### src/rtl/sensor_status.sv
// Vehicle sensor status: filtered thermal FSM with hysteresis, fuel-empty flag and trip odometer.
// Define SENSOR_STATUS_OVERHEAT_LATCH_EN to make cpu_overheated sticky until reset once HOT is reached.
module sensor_status #(
    parameter logic [7:0] HOT_TH  = 8'd90,
    parameter logic [7:0] COOL_TH = 8'd80,
    parameter int         FILT_N  = 3,
    parameter logic [7:0] FUEL_TH = 8'd10
) (
    input  logic        clk,
    input  logic        rst_n,
    input  logic        temp_valid,
    input  logic [7:0]  temp_data,
    input  logic        fuel_valid,
    input  logic [7:0]  fuel_level,
    input  logic        trip_start,
    input  logic [15:0] dest_dist,
    input  logic        odo_pulse,
    output logic        cpu_overheated,
    output logic        gas_tank_empty,
    output logic        arrived,
    output logic [15:0] trip_dist
);

    localparam logic [3:0] FILT_CNT = 4'(FILT_N);

    typedef enum logic [1:0] {T_COOL, T_WARMING, T_HOT, T_COOLING} therm_t;
    typedef enum logic [1:0] {TR_IDLE, TR_DRIVING, TR_ARRIVED} trip_t;

    therm_t      t_state, t_next;
    logic [3:0]  run_cnt, run_next;
    logic [3:0]  run_inc;
    logic        is_hot, is_cool;

    trip_t       tr_state, tr_next;
    logic [15:0] target, target_next;
    logic [15:0] dist_next, dist_inc;

    assign is_hot   = (temp_data >= HOT_TH);
    assign is_cool  = (temp_data < COOL_TH);
    assign run_inc  = run_cnt + 4'd1;
    assign dist_inc = (trip_dist == 16'hFFFF) ? trip_dist : trip_dist + 16'd1;

    always_comb begin
        t_next   = t_state;
        run_next = run_cnt;
        if (temp_valid) begin
            unique case (t_state)
                T_COOL: begin
                    if (is_hot) begin
                        if (FILT_CNT == 4'd1) begin
                            t_next   = T_HOT;
                            run_next = 4'd0;
                        end else begin
                            t_next   = T_WARMING;
                            run_next = 4'd1;
                        end
                    end
                end
                T_WARMING: begin
                    if (is_hot) begin
                        if (run_inc >= FILT_CNT) begin
                            t_next   = T_HOT;
                            run_next = 4'd0;
                        end else begin
                            run_next = run_inc;
                        end
                    end else begin
                        t_next   = T_COOL;
                        run_next = 4'd0;
                    end
                end
                T_HOT: begin
`ifdef SENSOR_STATUS_OVERHEAT_LATCH_EN
                    // Sticky overheat: cool samples are ignored once HOT is reached.
                    t_next   = T_HOT;
`else
                    if (is_cool) begin
                        if (FILT_CNT == 4'd1) begin
                            t_next   = T_COOL;
                            run_next = 4'd0;
                        end else begin
                            t_next   = T_COOLING;
                            run_next = 4'd1;
                        end
                    end
`endif
                end
                T_COOLING: begin
                    if (is_cool) begin
                        if (run_inc >= FILT_CNT) begin
                            t_next   = T_COOL;
                            run_next = 4'd0;
                        end else begin
                            run_next = run_inc;
                        end
                    end else begin
                        t_next   = T_HOT;
                        run_next = 4'd0;
                    end
                end
                default: begin
                    t_next   = T_COOL;
                    run_next = 4'd0;
                end
            endcase
        end
    end

    // trip_start has priority over everything, including a same-cycle odo_pulse.
    always_comb begin
        tr_next     = tr_state;
        target_next = target;
        dist_next   = trip_dist;
        if (trip_start) begin
            tr_next     = TR_DRIVING;
            target_next = dest_dist;
            dist_next   = 16'd0;
        end else begin
            unique case (tr_state)
                TR_IDLE: dist_next = 16'd0;
                TR_DRIVING: begin
                    if (odo_pulse) dist_next = dist_inc;
                    if (trip_dist >= target) tr_next = TR_ARRIVED;
                end
                TR_ARRIVED: begin
                    if (odo_pulse) dist_next = dist_inc;
                end
                default: begin
                    tr_next   = TR_IDLE;
                    dist_next = 16'd0;
                end
            endcase
        end
    end

    always_ff @(posedge clk or negedge rst_n) begin
        if (!rst_n) begin
            t_state        <= T_COOL;
            run_cnt        <= 4'd0;
            tr_state       <= TR_IDLE;
            target         <= 16'd0;
            trip_dist      <= 16'd0;
            cpu_overheated <= 1'b0;
            gas_tank_empty <= 1'b0;
            arrived        <= 1'b0;
        end else begin
            t_state        <= t_next;
            run_cnt        <= run_next;
            tr_state       <= tr_next;
            target         <= target_next;
            trip_dist      <= dist_next;
            cpu_overheated <= (t_next == T_HOT) || (t_next == T_COOLING);
            arrived        <= (tr_next == TR_ARRIVED);
            if (fuel_valid) gas_tank_empty <= (fuel_level <= FUEL_TH);
        end
    end

endmodule

### config.mk
export PLATFORM = ihp-sg13g2
export DESIGN_NAME = sensor_status
export DESIGN_NICKNAME = d
export VERILOG_FILES = /design/src/rtl/sensor_status.sv
export SDC_FILE = /design/constraint.sdc
export NUM_CORES = 1
export LEC_CHECK = 0
export BUFFER_PORTS_ARGS = -buffer_cell sg13g2_buf_2
export CORE_ASPECT_RATIO = 0.8
export CORE_MARGIN = 22
export CORE_UTILIZATION = 37
export CTS_CLUSTER_SIZE = 5
export DETAILED_ROUTE_END_ITERATION = 10
export PLACE_DENSITY = 0.69
export REMOVE_ABC_BUFFERS = 1
export SLEW_MARGIN = 20
export SYNTH_ARGS = -nofsm -noshare
export SYNTH_HDL_FRONTEND = slang
export SYNTH_SLANG_ARGS = --single-unit
### constraint.sdc
create_clock -name clk -period 1.3 [get_ports clk]
set_input_delay 0.26 -clock clk [delete_from_list [all_inputs] [get_ports clk]]
set_output_delay 0.26 -clock clk [all_outputs]
set_load 0.01 [all_outputs]
==> metrics.csv, run 1 <==
metric,value,unit
required time of the worst setup path,1.41,ns
grt total ovfl,0,
TAP cells,0,
Yosys top cell area share,49.9,%
pre-CTS WS,0.163,ns
Clk network pwr share,20.2,%
type of the setup path with the least slack,register to register,
NumNets Final,362,
Area contributors post-synth,"sg13g2_dfrbpq_1 (50%), sg13g2_mux2_1 (6.2%), sg13g2_nand2b_1 (5.0%), sg13g2_o21ai_1 (4.5%), sg13g2_nand2_1 (3.6%)",
cell at the root of the clock tree,sg13g2_buf_4,
number of antenna repair diodes,0,
number of standard-cell rows in the floorplan,23,
Total Die Area,21300,sq um
#FFs+latches synth,39,
maximum capacitance violations,0,
part of the power in combinational logic,10.2,%
number of gates given a new drive strength after cts,0,
switching fraction of total power,17.4,%
power density normalized to cell area,559,nW/um^2
final worst path period need,1.17,ns
Fin Setup TNS,0,ns
largest area contributor in the synthesized netlist,sg13g2_dfrbpq_1,
synthesized instance count,236,
"final std cell area, no fill",4630,sq um
routed length per placed instance,25.0,um
synthesized area divided by synthesized cell count,16.2,sq um
crit start category,register,
number of port buffers,55,
First-pass DRT Iterations,4,
Setup WS post-layout,0.133,ns
longest individual stage delay on the worst path,0.22,ns
sum of net half-perimeters after detailed placement,6660,um
Antenna Violating Nets Remaining,0,
Num CTS Buffers,9,
Top Ports,57,
proportion of layout cells with a drive suffix above 1,21.7,%
number of pins exceeding their max-slew limit in the final report,0,
transition time at the pin with the least slew margin,0.240,ns
endpoint class of the critical path,register,
Hold WC Path Type,input port to register,
"Warnings, synthesis",1,
clock edge transition at the registers on the reported setup and hold paths,0.04,ns
maximum clock frequency,857,MHz
pin count of the biggest net entering global routing,9,
final wirelength,8090,um
"buffers from clock root to sink, at most",2,
width of the die,158,um
critical-path maximum fanout,6,
Arrival @ worst endpoint,1.28,ns
starting density of the core,38.9,%
Synth Flop Type,sg13g2_dfrbpq_1,
area taken by flip-flops and latches,1910,sq um
combined global-route utilization of all metal layers,5.57,%
global-route wire length before repair,12900,um
number of max-fanout violations in the final report,0,
number of antenna violations at the first check in global routing,0,
post-synthesis instance area,3830,sq um
final count of hold timing violations,0,
area of the multi-input gates,1760,sq um
total number of vias,1862,
cell area after placement,4500,sq um
Fill cells,603,
slowest library cell on the worst path,sg13g2_dfrbpq_1,
remaining routing DRC violations,0,
ordered cell list for the critical path,nand3_1 -> nor4_2 -> buf_4 -> a21oi_1 -> buf_1 -> a21oi_1 -> nand2b_1,
outcome,completed,
"Setup Fix Bufs, Post-CTS",0,
initial drt markers,84,
cell seen most often among critical-path stages,sg13g2_a21oi_1,
distinct cell type count after synthesis,27,
Core Area,9850,sq um
CTS Hold Buffers Added,0,
number of setup violations in the final report,0,
part of the total power dissipated in sequential elements,69.6,%
GPL Wtd Cong,0.498,
via count of the first global-routing pass,1971,
internal power component,2140,uW
sequential area share after synthesis,49.9,%
H-tree levels,3,
Final Cycle Share,89.7,%
insertion delay of the later-clocked pin in the worst-skew pair,0.23,ns
detailed-route vias per instance,5.76,
Die Y,135,um
Relative slew margins,90.4,%
Pleak,0.346,uW
clock skew,0.00314,ns
clock tree from TritonCTS,built,
Net Switching,451,uW
number of clock sinks,39,
worst voltage drop across the vdd grid,8.51,mV
Syn-to-layout area delta,21.1,%
setup repair after global routing missed its margin,no,
-- routing by layer --
layer / track usage (%) / part of all wire, % / routed length (um)
Metal4: 0 / 1.4 / 115
Metal3: 9.47 / 45 / 3630
Metal2: 13.2 / 54 / 4340
Metal5: 0 / 0 / 0
-- flip-flops by register name, summed over array words and instances (netlist names) --
name            count
cpu_overheated      1
t_state             1
trip_dist          16
tr_state            1
arrived             1
run_cnt             2
target             16
gas_tank_empty      1
-- synthesized netlist by cell type, types with 2 or more instances --
cell type	instances
sg13g2_nand2_1	19
sg13g2_xor2_1	3
sg13g2_nand2b_1	21
sg13g2_a21oi_1	15
sg13g2_xnor2_1	8
sg13g2_nand4_1	11
sg13g2_dfrbpq_1	39
sg13g2_inv_1	22
sg13g2_a221oi_1	4
sg13g2_and2_1	3
sg13g2_nor2b_1	2
sg13g2_nor4_1	5
sg13g2_o21ai_1	19
sg13g2_buf_1	3
sg13g2_and3_1	2
sg13g2_nor3_1	3
sg13g2_or2_1	4
sg13g2_nor2_1	19
sg13g2_a22oi_1	5
sg13g2_mux2_1	13
sg13g2_nand3_1	9
sg13g2_a21o_1	2
-- final cells by class --
class / count / area share (%)
Inverter: 22 / 2.59
Clock buffer: 9 / 2.82
Clock inverter: 1 / 0.118
Multi-Input combinational cell: 171 / 38.0
Timing Repair Buffer: 81 / 15.2
Sequential cell: 39 / 41.2
-- through the flow --
stage | power [uW] | std cells | hold WS [ns] | utilization, %
floorplan | 1950 | 232 | 0.270 | -
global placement | 2070 | 313 | 0.285 | 45.7
detailed placement | 2090 | 313 | 0.292 | 45.7
CTS | 2610 | 323 | 0.169 | 47.0
global route | 2690 | 323 | 0.173 | 47.0
finish | 2590 | 323 | 0.190 | 47.0
-- power groups by stage --
stage / registers (uW) / clock network [uW] / logic, uW
after global placement: 1820 / 0 / 254
after detailed placement: 1820 / 0 / 268
after global routing: 1810 / 577 / 298
after floorplan: 1810 / 0 / 141
after CTS: 1800 / 537 / 268
final: 1800 / 522 / 265
-- cells by family (layout without fill, tap and decap cells) --
logic type / Yosys count / after routing / synth area share, %
AND/OR/NAND/NOR: 101 / 101 / 23.6
AO/OA/AOI/OAI: 46 / 46 / 12.0
flip-flops: 39 / 39 / 49.9
multiplexers: 13 / 13 / 6.16
XOR/XNOR: 11 / 11 / 4.17
buffers and inverters: 26 / 113 / 4.08
-- critical path, delay by kind of cell (launching register included) --
family                 cells  cell delay, ns
AOI/OAI and AO/OA          2            0.17
buffers and inverters      2            0.27
and+or+nand+nor            3            0.39
DFF                        1            0.22
-- path summary, 6_finish.rpt --
check	startpoint	to	slack (ns)	cells after the start
max	trip_dist[6]	trip_dist[1]	0.13	7
min	fuel_valid	gas_tank_empty	0.19	2
max reg2reg	trip_dist[6]	trip_dist[1]	0.13	7
min reg2reg	run_cnt[0]	run_cnt[0]	0.30	1
max in group asynchronous	rst_n	trip_dist[2]	0.60	3
min in group asynchronous	rst_n	trip_dist[12]	0.25	1
-- cell usage in the layout (no fill, tap or decap) --
master / count
sg13g2_buf_2: 57
sg13g2_dfrbpq_1: 39
sg13g2_inv_1: 23
sg13g2_buf_1: 22
sg13g2_nand2b_1: 21
sg13g2_nor2_1: 19
sg13g2_nand2_1: 19
sg13g2_o21ai_1: 19
sg13g2_a21oi_1: 15
sg13g2_mux2_1: 13
sg13g2_nand4_1: 11
sg13g2_buf_4: 11
sg13g2_nand3_1: 9
sg13g2_xnor2_1: 8
sg13g2_a22oi_1: 5
sg13g2_nor4_1: 5
sg13g2_a221oi_1: 4
sg13g2_or2_1: 4
sg13g2_xor2_1: 3
sg13g2_and2_1: 3
sg13g2_nor3_1: 3
sg13g2_nor2b_1: 2
sg13g2_a21o_1: 2
sg13g2_and3_1: 2
sg13g2_nand3b_1: 1
sg13g2_a21oi_2: 1
sg13g2_nor4_2: 1
sg13g2_or3_1: 1
Note: power is estimated with default switching activity, not from simulation.
==> run 2: changes to the inputs <==
--- a/config.mk
+++ b/config.mk
@@ -6,12 +6,14 @@
 export NUM_CORES = 1
 export LEC_CHECK = 0
 export BUFFER_PORTS_ARGS = -buffer_cell sg13g2_buf_2
+export CELL_PAD_IN_SITES_DETAIL_PLACEMENT = 0
+export CELL_PAD_IN_SITES_GLOBAL_PLACEMENT = 1
 export CORE_ASPECT_RATIO = 0.8
 export CORE_MARGIN = 22
 export CORE_UTILIZATION = 37
-export CTS_CLUSTER_SIZE = 5
+export CTS_CLUSTER_SIZE = 8
 export DETAILED_ROUTE_END_ITERATION = 10
-export PLACE_DENSITY = 0.69
+export PLACE_DENSITY = 0.83
 export REMOVE_ABC_BUFFERS = 1
 export SLEW_MARGIN = 20
 export SYNTH_ARGS = -nofsm -noshare
==> run 2 against run 1 <==
Combinational power down 2%. Core utilization grew 0.13 points. Power decreased by 0.21%. Global-route usage is 0.24 points lower. Register-to-register slack about the same. Final cell count is 1.2% higher. Clock power is essentially flat. Maximum frequency about the same. Via count rose by 1.1%. Critical endpoint is now trip_dist[13].
==> metrics.csv, run 2 (same netlist as run 1, synthesis figures left out) <==
metric,value,unit,change
GPL Wtd Cong,0.552,,+11%
slack of the worst reg-to-reg path,0.13,ns,about the same
crit start category,register,,
NumNets Final,366,,+1.1%
number of setup violations in the final report,0,,unchanged
Top Ports,57,,unchanged
number of standard-cell rows in the floorplan,23,,unchanged
Net Switching,447,uW,-0.92%
origin of the worst setup path,trip_dist[7],,
sum of net half-perimeters after detailed placement,6520,um,-2.1%
transition time at the pin with the least slew margin,0.258,ns,+0.0181 ns
remaining routing DRC violations,0,,unchanged
TAP cells,0,,unchanged
maximum capacitance violations,0,,unchanged
number of gates given a new drive strength after cts,0,,unchanged
"Setup Fix Bufs, Post-CTS",0,,unchanged
maximum clock frequency,857,MHz,about the same
First-pass DRT Iterations,4,,unchanged
starting density of the core,38.9,%,unchanged
Antenna Violating Nets Remaining,0,,unchanged
Fin Setup TNS,0,ns,unchanged
internal power component,2140,uW,about the same
Die Y,135,um,unchanged
clock tree from TritonCTS,built,,
Arrival @ worst endpoint,1.28,ns,about the same
final wirelength,8080,um,about the same
number of antenna repair diodes,0,,unchanged
"final std cell area, no fill",4640,sq um,+0.27%
cell area after placement,4510,sq um,+0.28%
reg2reg path depth,6,,-1
via count of the first global-routing pass,1924,,-2.4%
part of the total power dissipated in sequential elements,69.7,%,about the same
Num CTS Buffers,9,,unchanged
grt total ovfl,0,,unchanged
number of max-fanout violations in the final report,0,,unchanged
Metal4 routed wirelength,123,um,+7.0%
clock edge transition at the registers on the reported setup and hold paths,0.05,ns,about the same
number of port buffers,55,,unchanged
final count of hold timing violations,0,,unchanged
number of antenna violations at the first check in global routing,0,,unchanged
Core Area,9850,sq um,unchanged
Metal3 layer wire length in the routed design,3790,um,+4.4%
clock skew,0.00671,ns,+0.00357 ns
number of clock sinks,39,,unchanged
largest registers ranked by flip-flop count,"target x16, trip_dist x16, run_cnt x2",,
"most common cell after layout, fill and taps aside",sg13g2_buf_2,,
Final Cycle Share,89.7,%,about the same
cell at the root of the clock tree,sg13g2_buf_4,,
required time of the worst setup path,1.42,ns,about the same
setup repair after global routing missed its margin,no,,
outcome,completed,,
Hold WC Path Type,input port to register,,
Clk network pwr share,20.2,%,about the same
combined global-route utilization of all metal layers,5.33,%,-0.24 points
width of the die,158,um,unchanged
critical-path maximum fanout,4,,-2
final worst path period need,1.17,ns,-0.000320 ns
Total Die Area,21300,sq um,unchanged
part of the power in combinational logic,10.1,%,about the same
switching fraction of total power,17.3,%,-0.12 points
Syn-to-layout area delta,21.4,%,
total number of vias,1883,,+1.1%
insertion delay of the later-clocked pin in the worst-skew pair,0.23,ns,about the same
worst reg2reg path startpoint,trip_dist[7],,
Pleak,0.346,uW,about the same
proportion of layout cells with a drive suffix above 1,20.5,%,-1.2 points
"commonest non-fill, non-tap cells in the layout","sg13g2_buf_2 (56), sg13g2_dfrbpq_1 (39), sg13g2_buf_1 (29), sg13g2_inv_1 (23), sg13g2_nand2b_1 (21)",,
"buffers from clock root to sink, at most",2,,unchanged
Relative slew margins,89.7,%,-0.72 points
routed length per placed instance,24.7,um,-1.2%
power density normalized to cell area,556,nW/um^2,-0.49%
capture point of the worst reg-to-reg path,trip_dist[13],,
Metal2 wire length,4170,um,-3.9%
H-tree levels,3,,unchanged
type of the setup path with the least slack,register to register,,
initial drt markers,114,,+36%
CTS Hold Buffers Added,0,,unchanged
end of the critical path,trip_dist[13],,
pin count of the biggest net entering global routing,9,,unchanged
detailed-route vias per instance,5.76,,-0.11%
worst voltage drop across the vdd grid,8.01,mV,-5.8%
endpoint class of the critical path,register,,
global-route wire length before repair,12300,um,-4.8%
number of pins exceeding their max-slew limit in the final report,0,,unchanged
[run 2: changes by cell type in the layout (fill, tap and decap cells not counted)]
| cell | previous run | this run |
|---|---|---|
| sg13g2_buf_1 | 22 | 29 |
| sg13g2_buf_2 | 57 | 56 |
| sg13g2_buf_4 | 11 | 9 |
[run 2: per-layer routing]
metal | share of wire, % | track usage (%)
Metal2 | 52 | 12.6
Metal3 | 47 | 9.12
Metal4 | 1.5 | 0
Metal5 | 0 | 0
[run 2: worst max-delay path, stage by stage, from the launching register on]
cell             delay (ns)
sg13g2_dfrbpq_1        0.19
sg13g2_nand3_1         0.14
sg13g2_nor4_2          0.21
sg13g2_buf_2           0.15
sg13g2_nand3_1         0.12
sg13g2_o21ai_1         0.11
sg13g2_and3_1          0.13
[run 2: cell type report]
cell class | count | area (sq um)
repair buffers | 85 | 719
fillers | 595 | 5200
flip-flops and latches | 39 | 1910
inverters | 22 | 120
multi-input cells | 171 | 1760
clock buffers | 9 | 131
clock inverters | 1 | 5.44
[run 2: how the worst min path moves through the flow]
stage	from	endpoint	slack (ns)	cells after the start
6_report	fuel_valid	gas_tank_empty	0.17	2
2_1_floorplan	run_cnt[0]	run_cnt[0]	0.27	1
5_1_grt	fuel_valid	gas_tank_empty	0.16	2
3_5_place_dp	run_cnt[0]	run_cnt[0]	0.29	1
4_1_cts	fuel_valid	gas_tank_empty	0.16	2
3_3_place_gp	run_cnt[0]	run_cnt[0]	0.28	1
[run 2: through the flow]
step / hold slack [ns] / util [%] / worst slack [ns] / power (uW) / instances
2_1_floorplan: 0.270 / - / 0.156 / 1950 / 232
3_3_place_gp: 0.285 / 45.8 / 0.162 / 2070 / 317
3_5_place_dp: 0.286 / 45.8 / 0.145 / 2080 / 317
4_1_cts: 0.158 / 47.2 / 0.117 / 2600 / 327
5_1_grt: 0.160 / 47.2 / 0.0339 / 2690 / 327
6_report: 0.172 / 47.2 / 0.134 / 2580 / 327
[run 2: power groups by stage]
stage	sequential, uW	combinational (uW)	clock (uW)
after floorplan	1810	141	0
after global placement	1820	257	0
after detailed placement	1820	263	0
after CTS	1800	264	540
after global routing	1810	292	585
final	1800	261	521
==> run 3: changes to the inputs <==
--- a/config.mk
+++ b/config.mk
@@ -14,6 +14,7 @@
 export CTS_CLUSTER_SIZE = 8
 export DETAILED_ROUTE_END_ITERATION = 10
 export PLACE_DENSITY = 0.83
+export RECOVER_POWER = 100
 export REMOVE_ABC_BUFFERS = 1
 export SLEW_MARGIN = 20
 export SYNTH_ARGS = -nofsm -noshare
==> run 3 against run 2 <==
Design area fell by 0.86%. First-iteration DRC count decreased by 13%. Maximum frequency fell by 0.20%. Die area is the same. Largest power group unchanged. Final cell count unchanged. Setup slack lost 0.0024 ns. Critical path depth did not move.
==> metrics.csv, run 3 (same netlist as run 1, synthesis figures left out) <==
metric,value,unit,change
outcome,completed,,
number of standard-cell rows in the floorplan,23,,unchanged
clock tree from TritonCTS,built,,
Worst Hold End,gas_tank_empty,,
origin of the worst setup path,trip_dist[7],,
Pleak,0.346,uW,about the same
TAP cells,0,,unchanged
part of the total power dissipated in sequential elements,70.0,%,+0.3 points
Fin Hold WS,0.176,ns,+0.00380 ns
capture point of the worst reg-to-reg path,trip_dist[13],,
setup repair after global routing missed its margin,no,,
First-pass DRT Iterations,4,,unchanged
pre-CTS WS,0.145,ns,unchanged
insertion delay of the later-clocked pin in the worst-skew pair,0.23,ns,about the same
worst voltage drop across the vdd grid,8.01,mV,about the same
number of setup violations in the final report,0,,unchanged
width of the die,158,um,unchanged
H-tree levels,3,,unchanged
Min-Delay Startpoint,fuel_valid,,
crit start category,register,,
Fill cells,606,,+1.8%
Syn-to-layout area delta,20.3,%,
Top Ports,57,,unchanged
remaining routing DRC violations,0,,unchanged
ordered cell list for the critical path,nand3_1 -> nor4_2 -> buf_2 -> nand3_1 -> o21ai_1 -> and3_1,,
endpoint class of the critical path,register,,
routed length per placed instance,24.7,um,-0.20%
Clk network pwr share,20.1,%,about the same
number of gates given a new drive strength after cts,0,,unchanged
Antenna Violating Nets Remaining,0,,unchanged
slowest library cell on the worst path,sg13g2_nor4_2,,
sum of net half-perimeters after detailed placement,6520,um,unchanged
largest registers ranked by flip-flop count,"target x16, trip_dist x16, run_cnt x2",,
transition time at the pin with the least slew margin,0.263,ns,+0.00483 ns
combined global-route utilization of all metal layers,5.33,%,unchanged
Final Cycle Share,89.9,%,+0.18 points
maximum clock frequency,856,MHz,-0.20%
Hold WC Path Type,input port to register,,
Arrival @ worst endpoint,1.28,ns,about the same
area taken by flip-flops and latches,1910,sq um,unchanged
power density normalized to cell area,558,nW/um^2,+0.38%
number of clock sinks,39,,unchanged
maximum capacitance violations,0,,unchanged
critical-path maximum fanout,4,,unchanged
grt total ovfl,0,,unchanged
detailed-route vias per instance,5.81,,+0.85%
total number of vias,1899,,+0.85%
number of antenna repair diodes,0,,unchanged
cell at the root of the clock tree,sg13g2_buf_4,,
Die Y,135,um,unchanged
part of the power in combinational logic,9.9,%,-0.2 points
Relative slew margins,89.5,%,-0.19 points
CTS Hold Buffers Added,0,,unchanged
final count of hold timing violations,0,,unchanged
area of the multi-input gates,1760,sq um,unchanged
"most common cell after layout, fill and taps aside",sg13g2_buf_1,,
internal power component,2130,uW,-0.23%
slack of the worst reg-to-reg path,0.13,ns,about the same
"Setup Fix Bufs, Post-CTS",0,,unchanged
longest individual stage delay on the worst path,0.22,ns,about the same
number of max-fanout violations in the final report,0,,unchanged
number of pins exceeding their max-slew limit in the final report,0,,unchanged
Core Area,9850,sq um,unchanged
cell seen most often among critical-path stages,sg13g2_nand3_1,,
Setup WS post-layout,0.131,ns,-0.00239 ns
initial drt markers,99,,-13%
Total Die Area,21300,sq um,unchanged
worst hold path stage count,2,,unchanged
"commonest non-fill, non-tap cells in the layout","sg13g2_buf_1 (51), sg13g2_dfrbpq_1 (39), sg13g2_buf_2 (34), sg13g2_inv_1 (23), sg13g2_nand2b_1 (21)",,
worst reg2reg path startpoint,trip_dist[7],,
pin count of the biggest net entering global routing,9,,unchanged
Net Switching,440,uW,-1.7%
required time of the worst setup path,1.41,ns,about the same
number of port buffers,55,,unchanged
via count of the first global-routing pass,1924,,unchanged
Fin Setup TNS,0,ns,unchanged
Num CTS Buffers,9,,unchanged
global-route wire length before repair,12300,um,unchanged
starting density of the core,38.9,%,unchanged
final wirelength,8070,um,-0.20%
GPL Wtd Cong,0.552,,unchanged
NumNets Final,366,,unchanged
clock edge transition at the registers on the reported setup and hold paths,0.05,ns,about the same
reg2reg path depth,6,,unchanged
final worst path period need,1.17,ns,+0.00239 ns
"buffers from clock root to sink, at most",2,,unchanged
proportion of layout cells with a drive suffix above 1,13.8,%,-6.7 points
switching fraction of total power,17.1,%,-0.21 points
clock skew,0.00634,ns,-0.000368 ns
type of the setup path with the least slack,register to register,,
number of antenna violations at the first check in global routing,0,,unchanged
## run 3: changes by cell type in the layout (fill, tap and decap cells not counted)
cell,before,now
sg13g2_buf_2,56,34
sg13g2_buf_1,29,51
## run 3: how the worst max path moves through the flow
| stage | to | cells after the start |
|---|---|---|
| after floorplan | trip_dist[13] | 5 |
| after global placement | trip_dist[13] | 6 |
| after detailed placement | trip_dist[13] | 6 |
| after CTS | trip_dist[13] | 6 |
| after global routing | trip_dist[13] | 6 |
| final | trip_dist[13] | 6 |
## run 3: layout make-up
class                           count  area share, %
Timing Repair Buffer               85           14.7
Clock buffer                        9           2.84
Sequential cell                    39           41.5
Clock inverter                      1          0.118
Inverter                           22           2.60
Multi-Input combinational cell    171           38.2
## run 3: critical path, delay by kind of cell, from the launching register on
family                 cells  cell delay [ns]
AOI/OAI and AO/OA          1             0.11
and+or+nand+nor            4             0.60
buffers and inverters      1             0.15
DFF                        1             0.19
## run 3: stage by stage
| step | instances | instance area (sq um) | total power, uW | util (%) |
|---|---|---|---|---|
| after floorplan | 232 | 3790 | 1950 | - |
| final | 327 | 4600 | 2570 | 46.8 |
| after detailed placement | 317 | 4510 | 2080 | 45.8 |
| after global placement | 317 | 4510 | 2070 | 45.8 |
| after global routing | 327 | 4600 | 2680 | 46.8 |
| after CTS | 327 | 4640 | 2600 | 47.2 |
## run 3: power groups by stage
| stage | Combinational, uW | Clock [uW] | Sequential (uW) |
|---|---|---|---|
| floorplan | 141 | 0 | 1810 |
| global placement | 257 | 0 | 1820 |
| detailed placement | 263 | 0 | 1820 |
| CTS | 264 | 540 | 1800 |
| global route | 288 | 585 | 1810 |
| finish | 255 | 515 | 1800 |
## run 3: per-layer routing
metal / GRT usage [%] / vias up / wire length [um]
Metal1: - / 1037 / -
Metal3: 9.12 / 35 / 3830
Metal5: 0 / - / 0
Metal4: 0 / 0 / 201
Metal2: 12.6 / 827 / 4030
